Note: the PDK is modified. The flow below ran on ASAP7 with modified .lib files, in which the cells' delays, pin capacitances and power were randomly rescaled. The results are therefore not those of the original ASAP7. The other PDK files (.lef, .gds, wire RC) are unchanged.

==> src/rtl/keypad_lock_ctrl.sv <==
// Multi-digit keypad lock: collects a code, compares it on enter, grants timed access,
// counts consecutive failures into a timed alarm lockout and allows reprogramming while open.
module keypad_lock_ctrl #(
    parameter int DIGITS         = 4,
    parameter int DIGIT_W        = 4,
    parameter int MAX_TRIES      = 3,
    parameter int UNLOCK_CYCLES  = 8,
    parameter int LOCKOUT_CYCLES = 16,
    parameter logic [DIGITS*DIGIT_W-1:0] DEFAULT_PASS = 16'h1234
) (
    input  logic                             clk,
    input  logic                             reset,
    input  logic                             digit_valid,
    input  logic [DIGIT_W-1:0]               digit,
    input  logic                             enter,
    input  logic                             clear,
    input  logic                             prog_en,
    output logic                             access,
    output logic                             alarm,
    output logic                             denied,
    output logic                             pass_updated,
    output logic [$clog2(MAX_TRIES+1)-1:0]   fail_count
);

    localparam int BUF_W   = DIGITS * DIGIT_W;
    localparam int CNT_W   = $clog2(DIGITS + 1);
    localparam int FAIL_W  = $clog2(MAX_TRIES + 1);
    localparam int TMR_MAX = (UNLOCK_CYCLES > LOCKOUT_CYCLES) ? UNLOCK_CYCLES : LOCKOUT_CYCLES;
    localparam int TMR_W   = $clog2(TMR_MAX + 1);

    typedef enum logic [1:0] {IDLE, OPEN, LOCKOUT} state_t;

    state_t             state, state_n;
    logic [BUF_W-1:0]   buffer, buffer_n;
    logic [BUF_W-1:0]   password, password_n;
    logic [CNT_W-1:0]   cnt, cnt_n;
    logic               ovf, ovf_n;
    logic [FAIL_W-1:0]  fail_n;
    logic [TMR_W-1:0]   timer, timer_n;
    logic               denied_n, updated_n;
    logic               entry_ok;

    assign entry_ok = (cnt == CNT_W'(DIGITS)) && !ovf;

    always_ff @(posedge clk or posedge reset) begin
        if (reset) begin
            state        <= IDLE;
            buffer       <= '0;
            password     <= DEFAULT_PASS;
            cnt          <= '0;
            ovf          <= 1'b0;
            fail_count   <= '0;
            timer        <= '0;
            denied       <= 1'b0;
            pass_updated <= 1'b0;
        end else begin
            state        <= state_n;
            buffer       <= buffer_n;
            password     <= password_n;
            cnt          <= cnt_n;
            ovf          <= ovf_n;
            fail_count   <= fail_n;
            timer        <= timer_n;
            denied       <= denied_n;
            pass_updated <= updated_n;
        end
    end

    // Priority within a cycle is clear, then enter, then digit_valid; the open timer
    // is applied last so an expiring cycle still completes a programming request.
    always_comb begin
        state_n    = state;
        buffer_n   = buffer;
        password_n = password;
        cnt_n      = cnt;
        ovf_n      = ovf;
        fail_n     = fail_count;
        timer_n    = timer;
        denied_n   = 1'b0;
        updated_n  = 1'b0;

        case (state)
            IDLE, OPEN: begin
                if (clear) begin
                    buffer_n = '0;
                    cnt_n    = '0;
                    ovf_n    = 1'b0;
                end else if (enter) begin
                    buffer_n = '0;
                    cnt_n    = '0;
                    ovf_n    = 1'b0;
                    if (state == IDLE) begin
                        if (entry_ok && (buffer == password)) begin
                            state_n = OPEN;
                            fail_n  = '0;
                            timer_n = TMR_W'(UNLOCK_CYCLES);
                        end else begin
                            denied_n = 1'b1;
                            fail_n   = fail_count + FAIL_W'(1);
                            if (fail_n == FAIL_W'(MAX_TRIES)) begin
                                state_n = LOCKOUT;
                                timer_n = TMR_W'(LOCKOUT_CYCLES);
                            end
                        end
                    end else if (prog_en && entry_ok) begin
                        password_n = buffer;
                        updated_n  = 1'b1;
                    end
                end else if (digit_valid) begin
                    buffer_n = (buffer << DIGIT_W) | BUF_W'(digit);
                    if (cnt == CNT_W'(DIGITS)) begin
                        ovf_n = 1'b1;
                    end else begin
                        cnt_n = cnt + CNT_W'(1);
                    end
                end

                if (state == OPEN) begin
                    if (timer == TMR_W'(1)) begin
                        state_n  = IDLE;
                        timer_n  = '0;
                        buffer_n = '0;
                        cnt_n    = '0;
                        ovf_n    = 1'b0;
                    end else begin
                        timer_n = timer - TMR_W'(1);
                    end
                end
            end
            LOCKOUT: begin
                if (timer == TMR_W'(1)) begin
                    state_n = IDLE;
                    timer_n = '0;
                    fail_n  = '0;
                end else begin
                    timer_n = timer - TMR_W'(1);
                end
            end
            default: state_n = IDLE;
        endcase
    end

    assign access = (state == OPEN);
    assign alarm  = (state == LOCKOUT);

endmodule
==> config.mk <==
export PLATFORM = asap7
export DESIGN_NAME = keypad_lock_ctrl
export DESIGN_NICKNAME = d
export VERILOG_FILES = /design/src/rtl/keypad_lock_ctrl.sv
export SDC_FILE = /design/constraint.sdc
export NUM_CORES = 1
export LEC_CHECK = 0
export BC_NLDM_LIB_FILES = /design/modified/asap7sc7p5t_AO_RVT_FF_nldm_211120.lib /design/modified/asap7sc7p5t_INVBUF_RVT_FF_nldm_220122.lib /design/modified/asap7sc7p5t_OA_RVT_FF_nldm_211120.lib /design/modified/asap7sc7p5t_SIMPLE_RVT_FF_nldm_211120.lib /design/modified/asap7sc7p5t_SEQ_RVT_FF_nldm_220123.lib
export BUFFER_PORTS_ARGS = -buffer_cell BUFx2_ASAP7_75t_R
export CORE_UTILIZATION = 65
export CORNER = BC
export DETAILED_ROUTE_END_ITERATION = 16
export MAX_ROUTING_LAYER = M5
export PLACE_DENSITY = 0.86
export SKIP_LAST_GASP = 1
export SYNTH_ARGS = -nofsm -noshare
export SYNTH_HDL_FRONTEND = slang
export SYNTH_SLANG_ARGS = --single-unit
==> constraint.sdc <==
# times in ps, capacitances in fF
create_clock -name clk -period 242 [get_ports clk]
set_input_delay 48.4 -clock clk [delete_from_list [all_inputs] [get_ports clk]]
set_output_delay 48.4 -clock clk [all_outputs]
set_load 2 [all_outputs]
==> asap7_excerpts/config.mk <==
# Some lines of asap7/config.mk
# The design's config.mk overrides what is set with ?=.
export DONT_USE_CELLS          = *x1p*_ASAP7* *xp*_ASAP7*
export DONT_USE_CELLS          += SDF* ICG*
export IO_PLACER_H             ?= M4
export IO_PLACER_V             ?= M5
export MIN_ROUTING_LAYER       ?= M2
export MIN_CLK_ROUTING_LAYER   ?= M4
export MAX_ROUTING_LAYER       ?= M7
==> asap7_excerpts/tech.lef <==
# Some lines of asap7/lef/asap7_tech_1x_201209.lef
LAYER M2
  TYPE ROUTING ;
  DIRECTION HORIZONTAL ;
  WIDTH 0.018 ;
  PITCH 0.045 0.036 ;
END M2
LAYER M3
  TYPE ROUTING ;
  DIRECTION VERTICAL ;
  PITCH 0.036 ;
  WIDTH 0.018 ;
END M3
LAYER M4
  TYPE ROUTING ;
  DIRECTION HORIZONTAL ;
  PITCH 0.048 ;
  WIDTH 0.024 ;
END M4
LAYER M5
  TYPE ROUTING ;
  DIRECTION VERTICAL ;
  PITCH 0.048 ;
  WIDTH 0.024 ;
END M5
LAYER M6
  TYPE ROUTING ;
  DIRECTION HORIZONTAL ;
  PITCH 0.064 ;
  WIDTH 0.032 ;
END M6
LAYER M7
  TYPE ROUTING ;
  DIRECTION VERTICAL ;
  PITCH 0.064 ;
  WIDTH 0.032 ;
  TYPE ROUTING ;
  DIRECTION VERTICAL ;
END M7
# Some lines of asap7/lef/asap7sc7p5t_28_R_1x_220121a.lef
SITE asap7sc7p5t
  CLASS CORE ;
  SIZE 0.054 BY 0.270 ;
END asap7sc7p5t
==> asap7_excerpts/setRC.tcl <==
# Some lines of asap7/setRC.tcl
# kohm/um and fF/um, for estimates until the routed wires are extracted.
set_layer_rc -layer M2 -resistance 4.62311E-02 -capacitance 1.84542E-01
set_layer_rc -layer M3 -resistance 3.63251E-02 -capacitance 1.53955E-01
set_layer_rc -layer M4 -resistance 2.03083E-02 -capacitance 1.89434E-01
set_layer_rc -layer M5 -resistance 1.93005E-02 -capacitance 1.71593E-01
set_layer_rc -layer M6 -resistance 1.18619E-02 -capacitance 1.76146E-01
set_layer_rc -layer M7 -resistance 1.25311E-02 -capacitance 1.47030E-01
set_wire_rc -signal -resistance 3.23151E-02 -capacitance 1.73323E-01
set_wire_rc -clock -resistance 5.13971E-02 -capacitance 1.44549E-01
==> asap7_excerpts/modified/cells.lib <==
/* modified .lib: these are not the original PDK's values */
/* Excerpt of the modified library that the flow read. Cells: for some kinds of gate, the type with
   the most total area after synthesis of run 1. Some cells of the worst setup path after layout of
   run 1 are included. Some of that path's arcs have their delay table, with only the index points
   near the path's slews and loads. The other tables are samples, cut to their first index points.
   All files have the units and conditions of the first. Other cells, attributes and tables are
   omitted. */
/* /design/modified/asap7sc7p5t_AO_RVT_FF_nldm_211120.lib (modified) */
library (asap7sc7p5t_AO_RVT_FF_nldm_211120) {
  delay_model : table_lookup;
  capacitive_load_unit (1,ff);
  leakage_power_unit : "1pW";
  time_unit : "1ps";
  voltage_unit : "1V";
  nom_voltage : 0.77;
  lu_table_template (delay_template_7x7_x1) {
    variable_1 : input_net_transition;
    variable_2 : total_output_net_capacitance;
  }
  cell (AOI21x1_ASAP7_75t_R) {
    area : 0.11664;
    leakage_power () {
      value : 92.1036;
    }
    pin (Y) {
      direction : output;
      function : "(!A1 * !B) + (!A2 * !B)";
      timing () {
        related_pin : "A1";
        timing_sense : negative_unate;
        timing_type : combinational;
        cell_rise (delay_template_7x7_x1) {
          index_1 ("5, 10, 20");
          index_2 ("0.36, 0.72, 1.44");
          values ( \
            "4.11802, 4.83302, 6.19534", \
            "4.76676, 5.56162, 6.94754", \
            "5.65435, 6.56959, 8.20362" \
          );
        }
      }
    }
    pin (A1) {
      direction : input;
      capacitance : 1.28938;
    }
    pin (A2) {
      direction : input;
      capacitance : 1.13336;
    }
    pin (B) {
      direction : input;
      capacitance : 1.29128;
    }
  }
}
/* /design/modified/asap7sc7p5t_INVBUF_RVT_FF_nldm_220122.lib (modified) */
library (asap7sc7p5t_INVBUF_RVT_FF_nldm_211120) {
  lu_table_template (delay_template_7x7_x1) {
    variable_1 : input_net_transition;
    variable_2 : total_output_net_capacitance;
  }
  cell (BUFx2_ASAP7_75t_R) {
    area : 0.0729;
    leakage_power () {
      value : 149.603;
    }
    pin (Y) {
      direction : output;
      function : "A";
      timing () {
        related_pin : "A";
        timing_sense : positive_unate;
        timing_type : combinational;
        cell_fall (delay_template_7x7_x1) {
          index_1 ("5, 10");
          index_2 ("1.44, 2.88");
          values ( \
            "7.3673, 8.58303", \
            "8.26815, 9.48481" \
          );
        }
      }
    }
    pin (A) {
      direction : input;
      capacitance : 0.54819;
    }
  }
  cell (INVx1_ASAP7_75t_R) {
    area : 0.04374;
    leakage_power () {
      value : 44.6842;
    }
    pin (Y) {
      direction : output;
      function : "!A";
      timing () {
        related_pin : "A";
        timing_sense : negative_unate;
        timing_type : combinational;
        cell_rise (delay_template_7x7_x1) {
          index_1 ("5, 10");
          index_2 ("0.72, 1.44, 2.88");
          values ( \
            "4.68473, 6.46604, 9.95413", \
            "6.01789, 7.98289, 11.4553" \
          );
        }
      }
    }
    pin (A) {
      direction : input;
      capacitance : 0.512787;
    }
  }
}
/* /design/modified/asap7sc7p5t_OA_RVT_FF_nldm_211120.lib (modified) */
library (asap7sc7p5t_OA_RVT_FF_nldm_211120) {
  lu_table_template (delay_template_7x7_x1) {
    variable_1 : input_net_transition;
    variable_2 : total_output_net_capacitance;
  }
  power_lut_template (power_template_7x7_x1) {
    variable_1 : input_transition_time;
    variable_2 : total_output_net_capacitance;
  }
  cell (OA211x2_ASAP7_75t_R) {
    area : 0.11664;
    leakage_power () {
      value : 183.483;
    }
    pin (Y) {
      direction : output;
      function : "(A1 * B * C) + (A2 * B * C)";
      timing () {
        related_pin : "A1";
        timing_sense : positive_unate;
        timing_type : combinational;
        cell_rise (delay_template_7x7_x1) {
          index_1 ("5, 10");
          index_2 ("1.44, 2.88, 5.76");
          values ( \
            "11.2282, 12.9012, 15.6644", \
            "12.0516, 13.6691, 16.4456" \
          );
        }
      }
      internal_power () {
        related_pin : "C";
        when : "(!A1 * A2 * B)";
        rise_power (power_template_7x7_x1) {
          index_1 ("5, 10");
          index_2 ("1.44, 2.88, 5.76");
          values ( \
            "0.408762, 0.419448, 0.435895", \
            "0.404971, 0.415296, 0.431885" \
          );
        }
      }
    }
    pin (A1) {
      direction : input;
      capacitance : 0.384228;
    }
    pin (A2) {
      direction : input;
      capacitance : 0.404997;
    }
    pin (B) {
      direction : input;
      capacitance : 0.310282;
    }
    pin (C) {
      direction : input;
      capacitance : 0.317555;
    }
  }
}
/* /design/modified/asap7sc7p5t_SIMPLE_RVT_FF_nldm_211120.lib (modified) */
library (asap7sc7p5t_SIMPLE_RVT_FF_nldm_250407) {
  lu_table_template (delay_template_7x7) {
    variable_1 : input_net_transition;
    variable_2 : total_output_net_capacitance;
  }
  power_lut_template (power_template_7x7) {
    variable_1 : input_transition_time;
    variable_2 : total_output_net_capacitance;
  }
  cell (AND2x2_ASAP7_75t_R) {
    area : 0.08748;
    cell_leakage_power : 88.6478;
    leakage_power () {
      value : 88.6478;
    }
    pin (Y) {
      direction : output;
      function : "(A * B)";
      timing () {
        related_pin : "A";
        timing_sense : positive_unate;
        timing_type : combinational;
        cell_fall (delay_template_7x7) {
          index_1 ("20, 40");
          index_2 ("2.88, 5.76");
          values ( \
            "13.6853, 16.0685", \
            "17.0119, 19.447" \
          );
        }
      }
    }
    pin (A) {
      direction : input;
      capacitance : 0.537251;
    }
    pin (B) {
      direction : input;
      capacitance : 0.54816;
    }
  }
  cell (NAND2x1_ASAP7_75t_R) {
    area : 0.08748;
    cell_leakage_power : 104.423;
    leakage_power () {
      value : 104.423;
    }
    pin (Y) {
      direction : output;
      function : "(!A) + (!B)";
      timing () {
        related_pin : "A";
        timing_sense : negative_unate;
        timing_type : combinational;
        cell_rise (delay_template_7x7) {
          index_1 ("5, 10, 20");
          index_2 ("0.72, 1.44, 2.88");
          values ( \
            "4.42032, 5.5616, 7.7801", \
            "5.35457, 6.50267, 8.73628", \
            "7.00775, 8.37381, 10.6955" \
          );
        }
      }
      internal_power () {
        related_pin : "B";
        rise_power (power_template_7x7) {
          index_1 ("5, 10, 20");
          index_2 ("0.72, 1.44");
          values ( \
            "0.240863, 0.263341", \
            "0.219681, 0.239183", \
            "0.212193, 0.223859" \
          );
        }
      }
    }
    pin (A) {
      direction : input;
      capacitance : 1.11135;
    }
    pin (B) {
      direction : input;
      capacitance : 1.11297;
    }
  }
  cell (NOR2x1_ASAP7_75t_R) {
    area : 0.08748;
    cell_leakage_power : 66.9744;
    leakage_power () {
      value : 66.9744;
    }
    pin (Y) {
      direction : output;
      function : "(!A * !B)";
      timing () {
        related_pin : "A";
        timing_sense : negative_unate;
        timing_type : combinational;
        cell_rise (delay_template_7x7) {
          index_1 ("5, 10");
          index_2 ("0.72, 1.44");
          values ( \
            "3.84408, 4.91434", \
            "4.53456, 5.63898" \
          );
        }
      }
    }
    pin (A) {
      direction : input;
      capacitance : 0.784397;
    }
    pin (B) {
      direction : input;
      capacitance : 0.795017;
    }
  }
  cell (OR3x1_ASAP7_75t_R) {
    area : 0.08748;
    cell_leakage_power : 127.412;
    leakage_power () {
      value : 127.412;
    }
    pin (Y) {
      direction : output;
      function : "(A) + (B) + (C)";
      timing () {
        related_pin : "A";
        timing_sense : positive_unate;
        timing_type : combinational;
        cell_rise (delay_template_7x7) {
          index_1 ("5, 10");
          index_2 ("0.72, 1.44, 2.88");
          values ( \
            "5.99132, 7.23966, 9.57948", \
            "6.83532, 8.08524, 10.4296" \
          );
        }
      }
    }
    pin (A) {
      direction : input;
      capacitance : 0.47066;
    }
    pin (B) {
      direction : input;
      capacitance : 0.441495;
    }
    pin (C) {
      direction : input;
      capacitance : 0.465313;
    }
  }
  cell (TIEHIx1_ASAP7_75t_R) {
    area : 0.04374;
    cell_leakage_power : 1.06376;
    leakage_power () {
      value : 1.06376;
    }
    pin (H) {
      direction : output;
      function : "1";
    }
  }
  cell (XNOR2x1_ASAP7_75t_R) {
    area : 0.17496;
    cell_leakage_power : 237.42;
    leakage_power () {
      value : 237.42;
    }
    pin (Y) {
      direction : output;
      function : "(A * B) + (!A * !B)";
      timing () {
        related_pin : "A";
        timing_sense : non_unate;
        timing_type : combinational;
        cell_rise (delay_template_7x7) {
          index_1 ("5, 10");
          index_2 ("0.72, 1.44, 2.88");
          values ( \
            "7.04273, 8.92457, 12.5408", \
            "8.53247, 10.3788, 13.9921" \
          );
        }
      }
    }
    pin (A) {
      direction : input;
      capacitance : 1.58035;
    }
    pin (B) {
      direction : input;
      capacitance : 1.59729;
    }
  }
}
/* /design/modified/asap7sc7p5t_SEQ_RVT_FF_nldm_220123.lib (modified) */
library (asap7sc7p5t_SEQ_RVT_FF_nldm_220123) {
  lu_table_template (delay_template_7x7) {
    variable_1 : input_net_transition;
    variable_2 : total_output_net_capacitance;
  }
  power_lut_template (passive_power_template_7x1) {
    variable_1 : input_transition_time;
  }
  cell (DFFASRHQNx1_ASAP7_75t_R) {
    area : 0.37908;
    leakage_power () {
      value : 310.794;
    }
    pin (QN) {
      direction : output;
      function : "IQN";
      timing () {
        related_pin : "CLK";
        timing_sense : non_unate;
        timing_type : rising_edge;
        cell_fall (delay_template_7x7) {
          index_1 ("10, 20");
          index_2 ("5.76, 11.52, 23.04");
          values ( \
            "32.4379, 41.1377, 56.6546", \
            "34.0088, 42.707, 58.221" \
          );
        }
      }
    }
    pin (CLK) {
      direction : input;
      capacitance : 0.377364;
      internal_power () {
        when : "(!D * !RESETN * !SETN * !QN)";
        rise_power (passive_power_template_7x1) {
          index_1 ("5, 10");
          values ( \
            "0.331155, 0.326363" \
          );
        }
      }
    }
    pin (D) {
      direction : input;
      capacitance : 0.467572;
    }
    pin (RESETN) {
      direction : input;
      capacitance : 0.602182;
    }
    pin (SETN) {
      direction : input;
      capacitance : 0.873345;
    }
    ff (IQN,IQNN) {
      clear : "!SETN";
      clocked_on : "CLK";
      next_state : "!D";
      preset : "!RESETN";
    }
  }
}
The following results are with the modified .lib, not the original.
### The excerpt's cells in the synthesized netlist of run 1

Instances and area:

| cell type | count | area of all instances (um^2) |
|---|---|---|
| DFFASRHQNx1 | 47 | 17.817 |
| NAND2x1 | 32 | 2.799 |
| OA211x2 | 18 | 2.100 |
| XNOR2x1 | 10 | 1.750 |
| BUFx2 | 23 | 1.677 |
| AND2x2 | 16 | 1.400 |
| INVx1 | 24 | 1.050 |
| AOI21x1 | 7 | 0.816 |
| NOR2x1 | 4 | 0.350 |
| OR3x1 | 3 | 0.262 |
| TIEHIx1 | 1 | 0.044 |
| types not in the excerpt (20) | 57 | 6.765 |
| total | 242 | 36.829 |

### Cell delays on the worst setup path of the routed design of run 1

Loads are pin plus wire capacitance. Wire resistance can move a delay away from a plain table lookup.

| start of the path | value |
|---|---|
| path kind | register -> output |
| clock arrival at the launching flip-flop | 20.4 ps |

Arcs:

| cell type | pins | edges | wire delay to the input (ps) | input slew (ps) | fanout | load (fF) | cell delay (ps) |
|---|---|---|---|---|---|---|---|
| DFFASRHQNx1 | CLK->QN | rise->fall | 0.0 | 14.4 | 8 | 7.02 | 34.8 |
| AND2x2 | A->Y | fall->fall | 0.4 | 27.1 | 5 | 3.63 | 15.4 |
| BUFx2 | A->Y | fall->fall | 0.1 | 8.3 | 1 | 2.10 | 8.4 |

| end of the path | value |
|---|---|
| arrival time | 79.8 ps |
| required time | 193.6 ps |
| slack | 113.8 ps |

The following results are with the modified .lib, not the original.
==> impl_results.md, run 1 <==
* Post-Syn Area per Cell at 0.152 µm²
* Hold Crit Class: reg -> reg
* Final Non-Filler Cells at 342
* Synth top area share at 0.484
* FF-to-FF setup slack at 116 ps
* Crit Path Max Fanout at 8
* Post-synthesis adder-cell area fraction at 0
* Run status: finished clean
* Critical Path RT at 194 ps
* Synth area leaders: DFFASRHQNx1, NAND2x1, OA211x2
* Mapped cell area at 36.8 µm²
* Fin crit share at 0.530
* Hold-critical path depth at 1
* Maximum clock rate at 7.80 GHz
* Die width at 9.53 µm
* Core outline area at 54.3 µm²
* Data arrival, critical path at 80 ps
* Setup violators final at 0
* Clock tree buffer depth at 2
* Hold Fails Final Rpt at 0
* Vias in the first global route at 2026
* Max Cap Viol at 0
* Seq/Total Area, Yosys at 0.484
* I/O Pins at 16
* CTS tree: built
* Element type at the critical path end: output port
* DIE AREA at 90.8 µm²
* Complex-gate fraction of the synthesized area at 0.165
* WL final at 535 µm
* Layout Skew at 2.80 ps
* Die height at 9.53 µm
* Simple-gate portion of the synthesized area at 0.181
* Xor/xnor cell area share of the yosys netlist at 0.0911
* First-pass GRT wire length at 917 µm
* RSZ-0062 raised after global routing: no
* R2R Path Start: state[1]
* CTS H-tree lvls at 2
* Drt wl/cell at 1.56 µm
* Gr ovfl total at 0
* Drt pass-1 iters at 3
* FP Rows at 27
* Max-slew violation count at 0
* Reg-to-Reg End: password[7]
* Area post-placement at 39.8 µm²
* Period minus WS final at 128 ps
* Placed insts at 334
* All-layer global routing usage at 0.104
* Syn Inst Count at 242
* TritonCTS Buffers at 5
* Port Buffers at 15
* Register-to-Register Path Depth at 4
* Setup TNS Final at 0 ps
* Largest net degree at the start of global routing at 40
* Dpl hpwl at 385 µm
* Placer Congestion at 0.557
* Vias post-DR at 2142
* Clock Root Buffer: BUFx2
* ANT cells at 0
* Area growth syn-to-layout at 9.94%
* DRT iter0 DRCs at 64
* Worst slew pin tran at 91.5 ps
* Initial core utilization at 0.678
* Distinct cells, synth at 31
* Cell taking the most area after synthesis: DFFASRHQNx1
* Share of cells above drive strength 1 at 0.319
* Post-route ant nets at 0
* Post-cts gate resize count at 0
* Yosys warnings at 1
* Relative slew slack at 0.714
* Via/cell ratio at 6.26
* # hold bufs at CTS at 0
* Pleak at 30.5 nW
* Nets at 297
* Clock Latency Late Sink at 22 ps
* Design area at 40.5 µm²
* Setup CP Type: reg -> out
* Clock Pin Slew Worst Setup and Hold Paths at 16 ps
* Seq cells post-synth at 47
* Largest family of logic cells by synthesized area: simple AND/OR/NAND/NOR gates
* CTS sink cnt at 47
* DRC violations left at 0
* Hold Crit Start: buffer[5]
* Worst setup SP type: flop
* Post-CTS Setup Bufs at 0
* VDD IR max at 4700 µV
* Worst Hold Path EP: password[5]
* PD cells at 24800 nW/µm²
[sequential cells by signal (all words and copies together), names as in the netlist]
register,count
timer,5
pass_updated,1
denied,1
state,2
cnt,3
ovf,1
fail_count,2
password,16
buffer,16
[cell families (layout without fill, tap and decap cells)]
group	Yosys count	in the layout
XOR/XNOR	20	20
flip-flops	47	47
AO/OA/AOI/OAI	53	53
buffers and inverters	49	49
other	1	47
AND/OR/NAND/NOR	72	72
[cell usage in the layout, fill, tap and decap left out, types with 3 or more instances in the layout]
master	synthesis	final
NOR2x1	4	4
AO21x1	5	5
DFFASRHQNx1	47	47
TIEHIx1	1	47
AOI21x1	7	7
OR3x1	3	3
OA21x2	14	14
AND3x1	6	6
AND2x2	16	16
INVx1	24	24
AND4x1	3	3
OA211x2	18	18
BUFx2	23	20
XNOR2x1	10	10
NAND2x1	32	32
XOR2x2	3	3
XNOR2x2	7	7
[where the power goes]
group	internal (mW)	total (mW)	switching [mW]
Clock	0.0536	0.134	0.0805
Sequential	0.344	0.439	0.0948
Combinational	0.278	0.431	0.154
Total	0.675	1.00	0.329
[how the worst max path moves through the flow]
stage                     startpoint            to  slack, ps  cells after the start
after detailed placement       clear   password[5]         96                      7
final                       state[1]        access        114                      2
after floorplan                reset  password[12]        111                      1
after global placement         clear   password[4]         99                      7
after CTS                   state[1]        access        113                      2
after global routing        state[1]        access        110                      2
[synth_stat cells (all sizes together)]
| cell type | count |
|---|---|
| OAI21 | 2 |
| TIEHI | 1 |
| OR3 | 3 |
| OA211 | 18 |
| AO22 | 1 |
| AO21 | 7 |
| AND4 | 5 |
| OR4 | 1 |
| INV | 25 |
| NAND2 | 32 |
| AND3 | 6 |
| AOI221 | 1 |
| XOR2 | 3 |
| DFFASRHQN | 47 |
| AND5 | 3 |
| XNOR2 | 17 |
| OA21 | 14 |
| AOI21 | 7 |
| AO31 | 1 |
| OAI22 | 1 |
| AO32 | 1 |
| OR2 | 2 |
| AND2 | 16 |
| NOR2 | 4 |
| BUF | 24 |
[critical path, stage by stage, from the launching register on]
cell and delay [ps]:
DFFASRHQNx1 35, AND2x2 15, BUFx2 8
[metal layers]
layer	up-vias	wire length [µm]	track usage
M6	0	0	-
M7	-	0	-
M1	813	-	-
M2	1195	196	0.182
M4	16	49	0.0216
M5	0	12	0.0197
M3	118	276	0.165
[per-stage QoR]
step / total power [mW] / utilization / hold slack (ps) / setup WS (ps)
3_3_place_gp: 0.869 / 0.733 / 25.1 / 98.7
6_report: 1.00 / 0.745 / 25.9 / 114
4_1_cts: 1.01 / 0.745 / 25.0 / 113
2_1_floorplan: 0.886 / - / 23.9 / 111
5_1_grt: 1.04 / 0.745 / 26.9 / 110
3_5_place_dp: 0.875 / 0.733 / 25.6 / 95.9
[cell type report]
class	count	area (µm²)
flip-flops and latches	47	17.8
tie cells	47	2.06
well taps	54	1.57
multi-input cells	145	16.1
clock inverters	2	0.175
fillers	274	13.8
repair buffers	16	1.18
inverters	25	1.11
clock buffers	6	0.481
Power figures use the tool's default switching activity.
==> run 2: changes to the inputs <==
ABC_AREA = 1   (was unset)
CORE_UTILIZATION = 56   (was 65)
PLACE_DENSITY = 0.79   (was 0.86)
clock period = 110 ps   (was 242 ps; I/O delays follow)
The following results are with the modified .lib, not the original.
==> impl_results.md, run 2 <==
* Run status: finished clean
* Distinct cells, synth at 30 (-3.2%)
* Hold Fails Final Rpt at 0 (unchanged)
* Mapped cell area at 44.6 µm² (+21%)
* Yosys warnings at 1 (unchanged)
* Layout Skew at 2.50 ps (-0.299 ps)
* Synth area leaders: DFFASRHQNx1, NOR2x1, AO21x1
* Via/cell ratio at 5.89 (-6.0%)
* Max-slew violation count at 0 (unchanged)
* Biggest registers after layout: buffer (16), password (16), timer (5)
* Ys flop type: DFFASRHQNx1
* Seq/Total Area, Yosys at 0.399 (-0.0843)
* Fin crit share at 0.926
* FP Rows at 32 (+19%)
* Die width at 10.9 µm (+15%)
* Syn Inst Count at 345 (+43%)
* Clock Root Buffer: BUFx2
* Critical Path RT at 88 ps (-106 ps)
* First-pass GRT wire length at 1.15 mm (+25%)
* PD cells at 52000 nW/µm² (+110%)
* Clock Latency Late Sink at 21 ps (about the same)
* CTS H-tree lvls at 2 (unchanged)
* Data arrival, critical path at 80 ps (about the same)
* Ys async rst share at 1.00 (unchanged)
* Drt pass-1 iters at 4 (+1)
* Clock tree buffer depth at 2 (unchanged)
* Core outline area at 76.5 µm² (+41%)
* Wire length on M4 at 29 µm (-41%)
* Setup TNS Final at 0 ps (unchanged)
* Port Buffers at 15 (unchanged)
* Vias post-DR at 2790 (+30%)
* Share of cells above drive strength 1 at 0.176 (-0.144)
* TritonCTS Buffers at 5 (unchanged)
* Period minus WS final at 102 ps
* RSZ-0062 raised after global routing: no
* Most frequent cells in the layout: NOR2x1, DFFASRHQNx1, TIEHIx1
* # hold bufs at CTS at 0 (unchanged)
* Placer Congestion at 0.575 (+3.4%)
* Clock Pin Slew Worst Setup and Hold Paths at 16 ps (about the same)
* DRC violations left at 0 (unchanged)
* Worst slew pin tran at 57.1 ps (-34.4 ps)
* VDD IR max at 12500 µV (+160%)
* Die height at 10.9 µm (+15%)
* ANT cells at 0 (unchanged)
* CTS sink cnt at 47 (unchanged)
* Synth top area share at 0.399 (-0.0843)
* Nets at 419 (+41%)
* Relative slew slack at 0.822 (+0.107)
* Dpl hpwl at 498 µm (+29%)
* Post-Syn Area per Cell at 0.129 µm² (-15%)
* Hold Crit Class: in -> reg
* Initial core utilization at 0.583 (-0.0951)
* WL final at 664 µm (+24%)
* DIE AREA at 119 µm² (+31%)
* Pleak at 34.7 nW (+14%)
* Area growth syn-to-layout at 11.1%
* Placed insts at 466 (+40%)
* CTS tree: built
* Seq cells post-synth at 47 (unchanged)
* M3 wire len at 350 µm (+27%)
* Largest net degree at the start of global routing at 48 (+20%)
* Post-cts gate resize count at 0 (unchanged)
* All-layer global routing usage at 0.0934 (-0.0104)
* Element type at the critical path end: output port
* Gr ovfl total at 0 (unchanged)
* Setup violators final at 0 (unchanged)
* Commonest cells in the netlist: NOR2x1, DFFASRHQNx1, INVx1
* Maximum clock rate at 9.82 GHz
* Final Non-Filler Cells at 474 (+39%)
* Post-route ant nets at 0 (unchanged)
* M2 wire length at 271 µm (+38%)
* Leading cell type by number of instances after synthesis: NOR2x1
* Crit Path Max Fanout at 4 (-4)
* Setup CP Type: reg -> out
* DRT iter0 DRCs at 35 (-45%)
* Max Cap Viol at 0 (unchanged)
* Commonest non-fill, non-tap cell in the layout: NOR2x1
* I/O Pins at 16 (unchanged)
* Drt wl/cell at 1.40 µm (-10%)
* Fillers at 419 (+53%)
* Cell taking the most area after synthesis: DFFASRHQNx1
* Vias in the first global route at 2612 (+29%)
* Worst setup SP type: flop
* Post-CTS Setup Bufs at 0 (unchanged)
[run 2: cell types whose count changed after synthesis, moves of 5 or more]
cell,delta
AOI21x1,-6
AO21x2,+11
OAI21x1,+11
INVx1,+18
NOR3x1,+6
NAND2x1,-9
OA21x2,-14
AO21x1,+19
XNOR2x2,-5
BUFx2,-20
NOR2x1,+117
XNOR2x1,-10
OA211x2,-17
[run 2: through the flow]
| stage | hold slack [ps] | power, mW | util | instance area (µm²) | worst slack (ps) |
|---|---|---|---|---|---|
| 6_report | 12.7 | 2.58 | 0.647 | 49.5 | 8.18 |
| 5_1_grt | 12.0 | 2.68 | 0.647 | 49.5 | 5.74 |
| 4_1_cts | 12.7 | 2.59 | 0.647 | 49.5 | 8.53 |
| 3_5_place_dp | 23.8 | 2.27 | 0.639 | 48.9 | 11.9 |
| 3_3_place_gp | 23.5 | 2.26 | 0.639 | 48.9 | 13.4 |
| 2_1_floorplan | 21.9 | 2.13 | - | 46.6 | 5.88 |
[run 2: power by group]
group / internal [mW] / switching, mW / leakage, nW
combinational: 0.685 / 0.650 / 25.1
sequential: 0.753 / 0.173 / 8.86
clock: 0.143 / 0.173 / 0.759
total: 1.58 / 0.996 / 34.7
[run 2: final timing paths]
path                                      to       from  slack, ps  cells past startpoint
worst max-delay path                   alarm   state[1]          8                      3
worst min-delay path               buffer[1]   digit[1]         13                      4
worst max register to register      timer[4]  buffer[1]         10                      8
worst min register to register      timer[2]   timer[2]         24                      1
max in group asynchronous       password[12]      reset         67                      3
min in group asynchronous             cnt[1]      reset         16                      3
[run 2: cell type report]
cell class / count / area (µm²) / share of cell area
well taps: 64 / 1.87 / 0.0377
inverters: 49 / 2.29 / 0.0462
tie cells: 47 / 2.06 / 0.0415
repair buffers: 20 / 1.71 / 0.0344
clock inverters: 1 / 0.0729 / 0.00147
flip-flops and latches: 47 / 17.8 / 0.360
clock buffers: 7 / 0.598 / 0.0121
multi-input cells: 239 / 23.1 / 0.467
[run 2: per-layer routing]
layer  vias up  track usage  share of wire
M6           0            -              0
M3          92        0.150           0.53
M7           -            -              0
M1        1138            -              -
M2        1541        0.165           0.41
M5           0       0.0186          0.020
M4          19       0.0156          0.044
[run 2: logic make-up after synthesis]
logic type,count (synthesis),share of synthesized area
AOI/OAI and AO/OA,57,0.132
xor gates and xnor gates,5,0.0183
buffers and inverters,58,0.0811
DFF,47,0.399
other,1,0.000981
and+or+nand+nor,177,0.368
[run 2: critical path: stages, from the launching register on]
cell,delay (ps)
DFFASRHQNx1,30
INVx4,8
AND2x6,11
BUFx2,8
==> run 3: changes to the inputs <==
BUFFER_PORTS_ARGS = -buffer_cell BUFx3_ASAP7_75t_R   (was -buffer_cell BUFx2_ASAP7_75t_R)
CORE_UTILIZATION = 30   (was 56)
PLACE_DENSITY = unset   (was 0.79)
The following results are with the modified .lib, not the original.
==> impl_results.md, run 3 (synthesis results as in run 2) <==
* Run status: finished clean
* ANT cells at 0 (unchanged)
* Fin crit share at 0.913 (-0.0129)
* Most frequent CP cell: NOR2x1
* Post-cts gate resize count at 0 (unchanged)
* I/O Pins at 16 (unchanged)
* Pleak at 35.5 nW (+2.2%)
* Maximum clock rate at 9.96 GHz (+1.4%)
* Die height at 14.2 µm (+30%)
* TritonCTS Buffers at 5 (unchanged)
* Post-CTS Setup Bufs at 0 (unchanged)
* Tot Pwr at 2.60 mW (+0.84%)
* RSZ-0062 raised after global routing: no
* FP Rows at 44 (+38%)
* Critical Path RT at 124 ps (+36 ps)
* Nets at 419 (unchanged)
* WL final at 701 µm (+5.6%)
* Util after Layout at 0.350 (-0.297)
* Clock Latency Late Sink at 23 ps (+2 ps)
* Drt wl/cell at 1.41 µm (+0.48%)
* First-pass GRT wire length at 1.21 mm (+5.5%)
* CTS sink cnt at 47 (unchanged)
* Max-slew violation count at 0 (unchanged)
* Die width at 14.2 µm (+30%)
* Vias post-DR at 2742 (-1.7%)
* Initial core utilization at 0.309 (-0.274)
* DRC violations left at 0 (unchanged)
* Data arrival, critical path at 115 ps (+35 ps)
* FF-to-FF setup slack at 10 ps (about the same)
* Relative slew slack at 0.832 (+0.0109)
* Largest net degree at the start of global routing at 48 (unchanged)
* Crit Path Max Fanout at 5 (+1)
* Worst-path cell chain: INVx1, NOR2x1, NOR2x1, NAND2x1, NOR2x1, NAND2x1, NOR3x1, NOR2x1, OAI21x1, NOR2x1, NOR2x1
* Setup violators final at 0 (unchanged)
* Vias in the first global route at 2629 (+0.65%)
* Dpl hpwl at 530 µm (+6.3%)
* # hold bufs at CTS at 0 (unchanged)
* Port Buffers at 15 (unchanged)
* Core outline area at 144 µm² (+89%)
* Element type at the critical path end: flop
* VDD IR max at 8860 µV (-29%)
* Via/cell ratio at 5.51 (-6.5%)
* DRT iter0 DRCs at 26 (-26%)
* Final Non-Filler Cells at 498 (+5.1%)
* Worst slew pin tran at 53.6 ps (-3.48 ps)
* PD cells at 51500 nW/µm² (-1.1%)
* DR top layer: M5
* M2 wire length at 284 µm (+4.8%)
* CTS H-tree lvls at 2 (unchanged)
* Gr ovfl total at 0 (unchanged)
* M3 wire len at 360 µm (+2.9%)
* Worst setup SP type: flop
* DIE AREA at 201 µm² (+69%)
* Most frequent cells in the layout: NOR2x1, DFFASRHQNx1, TIEHIx1
* Hold Fails Final Rpt at 0 (unchanged)
* Commonest non-fill, non-tap cell in the layout: NOR2x1
* Placer Congestion at 0.587 (+2.0%)
* Placed insts at 490 (+5.2%)
* Drt pass-1 iters at 3 (-1)
* Share of cells above drive strength 1 at 0.171 (-0.00488)
* Area growth syn-to-layout at 13.2%
* Clock Root Buffer: BUFx4
* Setup TNS Final at 0 ps (unchanged)
* Period minus WS final at 100 ps (-1.42 ps)
* Clock Pin Slew Worst Setup and Hold Paths at 10 ps (-6 ps)
* Post-route ant nets at 0 (unchanged)
* Hold Crit Class: in -> reg
* Slowest stage delay, CP at 28 ps (-3 ps)
* Biggest registers after layout: buffer (16), password (16), timer (5)
* CP max-delay cell: DFFASRHQNx1
* Wire length on M4 at 36 µm (+24%)
* Setup CP Type: reg -> reg
* Clock tree buffer depth at 2 (unchanged)
* All-layer global routing usage at 0.0611 (-0.0323)
* Layout Skew at 1.64 ps (-0.864 ps)
* Max Cap Viol at 0 (unchanged)
* CTS tree: built
==> run 3: changes by cell type in the layout (fill, tap and decap cells not counted), sizes merged <==
cell,before,now
INV,50,51
BUF,27,26
==> run 3: metal layers <==
metal  vias to the layer above  GRT usage
M5                           0     0.0157
M1                        1138          -
M2                        1500      0.103
M4                          18     0.0104
M3                          86     0.0988
M6                           0          -
M7                           -          -
==> run 3: per-stage QoR <==
step / instance area (µm²) / hold slack, ps / worst slack (ps)
after floorplan: 46.6 / 21.9 / 5.88
after global placement: 49.8 / 23.6 / 12.1
after detailed placement: 49.8 / 23.9 / 10.9
after CTS: 50.5 / 10.6 / 9.32
after global routing: 50.5 / 10.1 / 5.45
final: 50.5 / 11.2 / 9.59
==> run 3: cell type report <==
| class | instances | area, µm² |
|---|---|---|
| fillers | 687 | 93.9 |
| multi-input cells | 239 | 23.1 |
| flip-flops and latches | 47 | 17.8 |
| well taps | 88 | 2.57 |
| inverters | 49 | 2.29 |
| tie cells | 47 | 2.06 |
| repair buffers | 20 | 1.92 |
| clock buffers | 6 | 0.627 |
| clock inverters | 2 | 0.0875 |
==> run 3: path summary, 6_finish.rpt <==
kind | depth (start not counted) | from | end
setup / recovery | 11 | password[10] | timer[3]
hold / removal | 4 | digit[3] | buffer[3]
setup reg to reg | 11 | password[10] | timer[3]
hold reg to reg | 1 | timer[1] | timer[1]
max in group asynchronous | 3 | reset | password[9]
min in group asynchronous | 3 | reset | cnt[0]
==> run 3: critical path, delay by kind of cell, from the launching register on <==
family / cells / cell delay [ps]
buffers and inverters: 1 / 11
flip-flops: 1 / 28
AO/OA/AOI/OAI: 1 / 10
AND/OR/NAND/NOR: 9 / 43
==> run 3: report_power, final <==
group          switching, mW  internal, mW
clock network          0.171         0.170
registers              0.174         0.757
logic                  0.641         0.687
